`src/rtl/muldiv_unit.sv`:
```
// Iterative HI/LO multiply/divide unit: radix-2 shift-add multiply and restoring divide,
// one bit per clock, with sign correction in a final commit state.
module muldiv_unit #(
    parameter int WIDTH = 32
) (
    input  logic             clk,
    input  logic             rst,
    input  logic             start,
    input  logic [1:0]       op,
    input  logic [WIDTH-1:0] opa,
    input  logic [WIDTH-1:0] opb,
    input  logic             cancel,
    input  logic             wr_hi,
    input  logic             wr_lo,
    input  logic [WIDTH-1:0] wr_data,
    output logic             busy,
    output logic             done,
    output logic             div_by_zero,
    output logic [WIDTH-1:0] hi,
    output logic [WIDTH-1:0] lo
);

    localparam int CW = $clog2(WIDTH + 1);

    typedef enum logic [1:0] {
        IDLE = 2'd0,
        CALC = 2'd1,
        FIX  = 2'd2
    } state_t;

    state_t r_state;
    state_t w_state_next;

    logic [CW-1:0]    r_count;
    // r_upper:r_lower is the product / remainder:quotient pair; r_operand is the
    // multiplicand (MUL*) or divisor (DIV*).
    logic [WIDTH-1:0] r_upper;
    logic [WIDTH-1:0] r_lower;
    logic [WIDTH-1:0] r_operand;
    logic             r_is_div;
    logic             r_neg_a;
    logic             r_neg_b;
    logic             r_dbz_pend;
    logic [WIDTH-1:0] r_hi;
    logic [WIDTH-1:0] r_lo;
    logic             r_done;
    logic             r_dbz;

    logic             w_accept;
    logic             w_iter;
    logic             w_commit;

    logic             w_signed_op;
    logic             w_neg_a;
    logic             w_neg_b;
    logic [WIDTH-1:0] w_mag_a;
    logic [WIDTH-1:0] w_mag_b;
    logic             w_start_dbz;

    logic [WIDTH:0]   w_mul_sum;
    logic [WIDTH-1:0] w_mul_upper;
    logic [WIDTH-1:0] w_mul_lower;
    logic [WIDTH:0]   w_div_shift;
    logic [WIDTH:0]   w_div_diff;
    logic             w_div_ge;
    logic [WIDTH-1:0] w_div_upper;
    logic [WIDTH-1:0] w_div_lower;
    logic [WIDTH-1:0] w_upper_step;
    logic [WIDTH-1:0] w_lower_step;

    logic [2*WIDTH-1:0] w_prod;
    logic [2*WIDTH-1:0] w_prod_fix;
    logic [WIDTH-1:0]   w_quot_fix;
    logic [WIDTH-1:0]   w_rem_fix;
    logic [WIDTH-1:0]   w_res_hi;
    logic [WIDTH-1:0]   w_res_lo;

    // Operand conditioning at acceptance: MULT (00) and DIV (10) are the signed ops.
    assign w_signed_op = ~op[0];
    assign w_neg_a     = w_signed_op & opa[WIDTH-1];
    assign w_neg_b     = w_signed_op & opb[WIDTH-1];
    assign w_mag_a     = w_neg_a ? -opa : opa;
    assign w_mag_b     = w_neg_b ? -opb : opb;
    assign w_start_dbz = op[1] & (opb == '0);

    // Multiply step: conditionally add multiplicand to the upper half, shift right.
    assign w_mul_sum   = {1'b0, r_upper} + (r_lower[0] ? {1'b0, r_operand} : {(WIDTH+1){1'b0}});
    assign w_mul_upper = w_mul_sum[WIDTH:1];
    assign w_mul_lower = {w_mul_sum[0], r_lower[WIDTH-1:1]};

    // Divide step: shift in the next dividend bit, subtract if it fits (bit WIDTH is the borrow).
    assign w_div_shift = {r_upper, r_lower[WIDTH-1]};
    assign w_div_diff  = w_div_shift - {1'b0, r_operand};
    assign w_div_ge    = ~w_div_diff[WIDTH];
    assign w_div_upper = w_div_ge ? w_div_diff[WIDTH-1:0] : w_div_shift[WIDTH-1:0];
    assign w_div_lower = {r_lower[WIDTH-2:0], w_div_ge};

    assign w_upper_step = r_is_div ? w_div_upper : w_mul_upper;
    assign w_lower_step = r_is_div ? w_div_lower : w_mul_lower;

    // Sign correction. On divide-by-zero r_upper holds |opa|, so the remainder
    // fix-up restores the original dividend for HI.
    assign w_prod     = {r_upper, r_lower};
    assign w_prod_fix = (r_neg_a ^ r_neg_b) ? -w_prod : w_prod;
    assign w_quot_fix = (r_neg_a ^ r_neg_b) ? -r_lower : r_lower;
    assign w_rem_fix  = r_neg_a ? -r_upper : r_upper;
    assign w_res_hi   = r_is_div ? w_rem_fix : w_prod_fix[2*WIDTH-1:WIDTH];
    assign w_res_lo   = r_is_div ? (r_dbz_pend ? {WIDTH{1'b1}} : w_quot_fix)
                                 : w_prod_fix[WIDTH-1:0];

    always_ff @(posedge clk or posedge rst) begin
        if (rst) begin
            r_state <= IDLE;
        end else begin
            r_state <= w_state_next;
        end
    end

    always_comb begin
        w_state_next = r_state;
        w_accept     = 1'b0;
        w_iter       = 1'b0;
        w_commit     = 1'b0;
        case (r_state)
            IDLE: begin
                if (start && !cancel) begin
                    w_accept     = 1'b1;
                    w_state_next = w_start_dbz ? FIX : CALC;
                end
            end
            CALC: begin
                if (cancel) begin
                    w_state_next = IDLE;
                end else begin
                    w_iter = 1'b1;
                    if (r_count == CW'(WIDTH - 1)) begin
                        w_state_next = FIX;
                    end
                end
            end
            FIX: begin
                w_state_next = IDLE;
                if (!cancel) begin
                    w_commit = 1'b1;
                end
            end
            default: begin
                w_state_next = IDLE;
            end
        endcase
    end

    always_ff @(posedge clk or posedge rst) begin
        if (rst) begin
            r_count    <= '0;
            r_upper    <= '0;
            r_lower    <= '0;
            r_operand  <= '0;
            r_is_div   <= 1'b0;
            r_neg_a    <= 1'b0;
            r_neg_b    <= 1'b0;
            r_dbz_pend <= 1'b0;
            r_hi       <= '0;
            r_lo       <= '0;
            r_done     <= 1'b0;
            r_dbz      <= 1'b0;
        end else begin
            r_done <= 1'b0;
            if (w_accept) begin
                r_is_div   <= op[1];
                r_neg_a    <= w_neg_a;
                r_neg_b    <= w_neg_b;
                r_dbz_pend <= w_start_dbz;
                r_count    <= '0;
                if (w_start_dbz) begin
                    r_upper <= w_mag_a;
                    r_lower <= {WIDTH{1'b1}};
                end else if (op[1]) begin
                    r_upper   <= '0;
                    r_lower   <= w_mag_a;
                    r_operand <= w_mag_b;
                end else begin
                    r_upper   <= '0;
                    r_lower   <= w_mag_b;
                    r_operand <= w_mag_a;
                end
            end else if (w_iter) begin
                r_upper <= w_upper_step;
                r_lower <= w_lower_step;
                r_count <= r_count + 1'b1;
            end

            // Direct writes land first; a same-cycle start commits over them later.
            if (r_state == IDLE) begin
                if (wr_hi) begin
                    r_hi <= wr_data;
                end
                if (wr_lo) begin
                    r_lo <= wr_data;
                end
            end

            if (w_commit) begin
                r_hi   <= w_res_hi;
                r_lo   <= w_res_lo;
                r_dbz  <= r_dbz_pend;
                r_done <= 1'b1;
            end
        end
    end

    assign busy        = (r_state != IDLE);
    assign done        = r_done;
    assign div_by_zero = r_dbz;
    assign hi          = r_hi;
    assign lo          = r_lo;

endmodule

```
`config.mk`:
```
export PLATFORM = asap7
export DESIGN_NAME = muldiv_unit
export DESIGN_NICKNAME = d
export VERILOG_FILES = /design/src/rtl/muldiv_unit.sv
export SDC_FILE = /design/constraint.sdc
export NUM_CORES = 1
export LEC_CHECK = 0
export BUFFER_PORTS_ARGS = -buffer_cell BUFx2_ASAP7_75t_R
export CORE_UTILIZATION = 60
export CORNER = BC
export DETAILED_ROUTE_END_ITERATION = 10
export PLACE_DENSITY = 0.79
export SETUP_SLACK_MARGIN = 2.0
export SYNTH_ARGS = -nofsm -noshare
export SYNTH_HDL_FRONTEND = slang
export SYNTH_SLANG_ARGS = --single-unit
```
`constraint.sdc`:
```
# times in ps, capacitances in fF
create_clock -name clk -period 556 [get_ports clk]
set_input_delay 27.8 -clock clk [delete_from_list [all_inputs] [get_ports clk]]
set_output_delay 27.8 -clock clk [all_outputs]
set_load 2 [all_outputs]
```
# Yosys cells after proc, flatten, opt, wreduce, memory -nomap -nowiden
# Cells that the tools add are included.
dict set report classes {
  add_sub_neg 8
  eq_ne 5
  n_mux 39
  bitwise_logic 7
  n_reduce_logical 13
}
# cell count
set op_table {}
lappend op_table {{32-bit two-way mux} 25}
lappend op_table {{32-bit negation} 4}
lappend op_table {{64-bit two-way mux} 1}
lappend op_table {{64-bit negation} 1}
lappend op_table {{32-bit by 32-bit adder with 33-bit output} 1}
lappend op_table {{33-bit by 32-bit subtractor with 33-bit output} 1}
lappend op_table {{32-bit zero test} 1}
lappend op_table {{6-bit two-way mux} 2}
lappend op_table {{2-bit nonzero test} 5}
lappend op_table {{2-bit two-way mux} 4}
lappend op_table {{2-bit AND reduction} 4}
lappend op_table {{6-bit by 1-bit adder with 6-bit output, second input constant} 1}
lappend op_table {{6-bit by 5-bit == test with 1-bit output, second input constant} 1}
lappend op_table {{1-bit two-way mux} 6}
lappend op_table {{2-bit case mux with 2 select lines} 1}
lappend op_table {{1-bit AND} 3}
lappend op_table {{3-bit != test, second input constant} 1}
lappend op_table {{1-bit inverter} 3}
lappend op_table {{2-bit by 1-bit == test with 1-bit output, second input constant} 1}
lappend op_table {{2-bit == test, second input constant} 1}
lappend op_table {{2-bit zero test} 1}
lappend op_table {{2-bit != test, second input constant} 1}
lappend op_table {{1-bit logical AND} 1}
lappend op_table {{1-bit zero test} 1}
lappend op_table {{1-bit bitwise XOR} 1}
dict set report word_totals {
  register_bits 174
  in_bits 104
  wordCells 85
}

# Logic depth before layout (Yosys ltp)
dict set report depth {
  depth_word 6
  ltp_mapped 18
  ltp_nobuf 13
}

# Worst setup path after synthesis
# Ideal clock, no wire load.
dict set report synth_timing {
  path_kind {reg-to-reg}
  from {register r_lower[0]}
  to {register r_upper[23]}
  setup_ps 5.9
  arrival_time_ps 462.9
  required_ps 550.1
  slack_ps 87.2
  stages_incl_launch_ff 19
  path_buffers 6
  synth_period_minus_slack_ps 468.8
  cell_sequence {DFFASRHQNx1 -> BUFx2 -> BUFx2 -> BUFx2 -> BUFx2 -> BUFx2 -> BUFx2 -> OR2x2 -> FAx1 -> OA21x2 -> AO32x1 -> OA211x2 -> OA211x2 -> OA211x2 -> AOI21x1 -> XNOR2x2 -> OR2x2 -> OA211x2 -> AO221x1}
}
dict set report synth_via {
  elab_chain_cells 5
}
# element line_no
set synth_lines {}
lappend synth_lines {{start: declaration} 38} ;# logic [WIDTH-1:0] r_lower;
lappend synth_lines {{start signal: assignment} 177} ;# r_lower <= {WIDTH{1'b1}};
lappend synth_lines {{start signal: assignment} 180} ;# r_lower <= w_mag_a;
lappend synth_lines {{start signal: assignment} 184} ;# r_lower <= w_mag_b;
lappend synth_lines {{32-bit two-way mux} 87} ;# assign w_mul_sum = {1'b0, r_upper} + (r_lower[0] ? {1'b0, r_operand} : {(WIDTH+1){1'b0}});
lappend synth_lines {{32-bit by 32-bit adder with 33-bit output} 87}
lappend synth_lines {{32-bit two-way mux} 98} ;# assign w_upper_step = r_is_div ? w_div_upper : w_mul_upper;
lappend synth_lines {{32-bit two-way mux} 187} ;# end else if (w_iter) begin
lappend synth_lines {{32-bit two-way mux} 169} ;# if (w_accept) begin
lappend synth_lines {{end signal: assignment} 176} ;# r_upper <= w_mag_a;
lappend synth_lines {{end signal: assignment} 188} ;# r_upper <= w_upper_step;
lappend synth_lines {{end: declaration} 37} ;# logic [WIDTH-1:0] r_upper;
# No other way between the ends. The select of a mux whose other input is x is not followed.
# A chain may end at the register's enable or synchronous reset.

# Worst setup path after layout
dict set report layout_timing {
  from {register r_upper[11]}
  to {register r_upper[27]}
}
dict set report layout_via {
  elab_chain_cells 5
  word_cells_on_any_way 6
}
# element line_no
set layout_lines {}
lappend layout_lines {{33-bit by 32-bit subtractor with 33-bit output} 93} ;# assign w_div_diff = w_div_shift - {1'b0, r_operand};
lappend layout_lines {{32-bit two-way mux} 95} ;# assign w_div_upper = w_div_ge ? w_div_diff[WIDTH-1:0] : w_div_shift[WIDTH-1:0];
lappend layout_lines {{32-bit two-way mux *} 98}
lappend layout_lines {{32-bit two-way mux *} 187}
lappend layout_lines {{32-bit two-way mux *} 169}
# Mark *: on every way between the ends. The rest lies on a longest branch, timed or not. The select of a mux whose other input is x is not followed.

==> impl_results.md <==
- Post-DRT Antenna Nets: 0
- Vias in the first global route: 20792
- Critical path class: flop to flop
- Period minus WS final: 443 ps
- M4 wire len: 1240 microns
- Pin count of the biggest net entering global routing: 77
- Die area: 568 sq um
- # DRC: 0
- Clk Tree Root Cell: BUFx8
- Worst Tran Pin Value: 269 ps
- Final setup fails: 0
- Area of the mapped netlist: 286 sq um
- CTS tree: done
- Routed WL per cell: 2.95 microns
- Finished Core Util: 0.662
- F_max: 2260 MHz
- Synth area leader: DFFASRHQNx1
- IO Pins: 171
- Num CTS Buffers: 17
- M3 WL post-DR: 4170 microns
- Critical Path RT: 603 ps
- Initial Utilization: 0.609
- Failing checks: negative hold slack
- Routed WL: 8120 microns
- Max_cap viols: 0
- Worst slew margin: 0.159
- # rows: 80
- Warnings, synthesis: 1
- Sequential share of the synthesized area: 0.231
- Wire length on M2: 2400 microns
- Peak supply drop: 0.00557 V
- Crit path DAT: 489 ps
- Most common cell after layout, fill and taps aside: AO21x1
- Simple-Gate Fraction of Synth Area: 0.211
- N_diodes: 0
- Global Route Usage Sum: 0.167
- Crit. End Element: flop
- 1st-iter DRT viols: 845
- Outcome: finished with violations
- Final WS setup: 113 ps
- Largest cells by area after synthesis: DFFASRHQNx1 (23%), XNOR2x2 (13%), AO21x1 (7.6%)
- Crit path launch type: flop
- Core Region: 470 sq um
- Period utilisation layout: 0.796
- Unrepaired setup endpoints after global routing: no
- CP startpoint: r_upper[11]
- Hold WS: -1.94 ps
- Fillers: 2465
- First drt pass iteration count: 4
- Reg clk slew, reported paths: 13 ps
- Seq cells post-synth: 174
- Clk buf depth: 2
- FF+latch area: 66.0 sq um
- # Post-CTS Setup Buffers: 0
- Skew final: 5.78 ps
- Post-synth top area share: 0.231
- First-pass GRT wire length: 11900 microns
- Cells after synthesis: 2334
- Power per Cell Area: 14500 nW/um^2
- Reg-to-Reg Start: r_upper[11]
- Commonest non-fill, non-tap cells in the layout: AO21x1 (248), XNOR2x2 (233), INVx1 (207), BUFx2 (207), AND2x2 (182)
- Vias per inst: 8.82
- Clock Latency Late Sink: 63 ps
- Clock sink count: 174
- Top FF cell, synth: DFFASRHQNx1
- Setup total negative slack: 0 ps
- Compound-gate portion of the synthesized area: 0.308
- Layout net count: 2684
- Ys async rst share: 1.00
- Count of different cell masters after synthesis: 45
- Total grt overflow: 0
- Area growth syn-to-layout: 8.73%
- Hold crit path type: input pin to async pin
- Final Max Tran Viols: 0
- Adder-cell share of the synthesized area: 0.0161
- Die X: 23.8 microns
- Place WS: 99.7 ps
- Fraction of layout cells with a size suffix above 1: 0.442
- Xor/xnor share of the synthesized area: 0.155
- Final Hold Viols: 2
- Die Y-Extent: 23.8 microns
- H-tree levels: 4
- Routed vias: 24277
- Combinational family with the most area after synthesis: compound AO/OA/AOI/OAI gates
- Multi-input logic area: 197 sq um
- Final RePlAce weighted congestion: 0.668
- Syn avg cell area: 0.123 sq um
- PortBufs: 170
- Post-detail-place hpwl: 6160 microns
- Crit path max fanout: 45
- Static leakage power: 189 nW
-- state kept, by name, summed over array words and instances (netlist names) --
signal	flops
div_by_zero	1
done	1
hi	32
lo	32
r_count	6
r_dbz_pend	1
r_is_div	1
r_lower	32
r_neg_a	1
r_neg_b	1
r_operand	32
r_state	2
r_upper	32
-- repair_timing --
action | 4_1_cts | 5_1_grt
endpoints found under the hold margin | 71 | 0
resized for setup | 0 | 0
hold buffers | 37 | 0
-- Yosys cell counts, drive strengths merged, types with 32 or more instances --
cell type / number
OA21: 110
DFFASRHQN: 174
OR3: 53
AO221: 58
BUF: 182
OA211: 122
INV: 209
OAI21: 60
NOR2: 68
AND2: 183
AND4: 38
AO32: 32
XNOR2: 233
AO21: 273
AND3: 81
AOI21: 56
MAJ: 32
NAND2: 124
XOR2: 43
OR2: 87
-- layout make-up --
class                   instances  area share
flip-flops and latches        174       0.212
tie cells                     174      0.0245
multi-input cells            1768       0.635
clock buffers                  19      0.0186
inverters                     209      0.0295
clock inverters                13     0.00872
repair buffers                234      0.0571
well taps                     160      0.0150
-- cells by family after synthesis --
group,after synthesis
XOR/XNOR,276
buffers and inverters,391
adder cells (fa/ha/maj),34
AND/OR/NAND/NOR,670
flip-flops,174
AO/OA/AOI/OAI,788
other,1
-- critical path: stages (launching register included) --
cell and delay [ps]:
DFFASRHQNx1 79, INVx1 45, OA211x2 43, OA21x2 19, OA21x2 17, OR3x1 23, AO21x1 18, XNOR2x2 72
AND5x1 45, XNOR2x2 22, AND3x1 18, OA33x2 20
-- metrics by stage --
step           power (W)  hold WS [ps]  std cells  instance area (sq um)
2_1_floorplan    0.00355          32.8       2507                    294
4_1_cts          0.00446         0.489       2751                    311
6_report         0.00451         -1.94       2751                    311
3_5_place_dp     0.00390          38.1       2682                    300
3_3_place_gp     0.00387          38.0       2681                    300
5_1_grt          0.00461        0.0263       2751                    311
-- per-layer routing --
layer | up-vias | part of all wire | GRT usage
M5 | 7 | 0.036 | 0.0414
M4 | 284 | 0.15 | 0.0466
M3 | 2434 | 0.51 | 0.362
M2 | 13106 | 0.30 | 0.362
M1 | 8444 | - | -
M6 | 2 | 0.00074 | 0.000218
M7 | - | 0.0011 | 0.00169
-- where the power goes --
group | leakage (nW) | internal [W] | switching, W
clock | 6.99 | 0.000318 | 0.000239
sequential | 20.1 | 0.000574 | 0.000320
combinational | 162 | 0.00169 | 0.00137
total | 189 | 0.00258 | 0.00193
-- final timing paths --
kind | cells past startpoint | end | slack (ps)
min in group clk | 5 | hi[9] | 5
worst min-delay path | 4 | r_count[4] | -2
worst max register to register | 11 | r_upper[27] | 113
max in group asynchronous | 5 | r_upper[26] | 422
worst max-delay path | 11 | r_upper[27] | 113
worst min register to register | 1 | lo[4] | 38
Power figures use the tool's default switching activity.
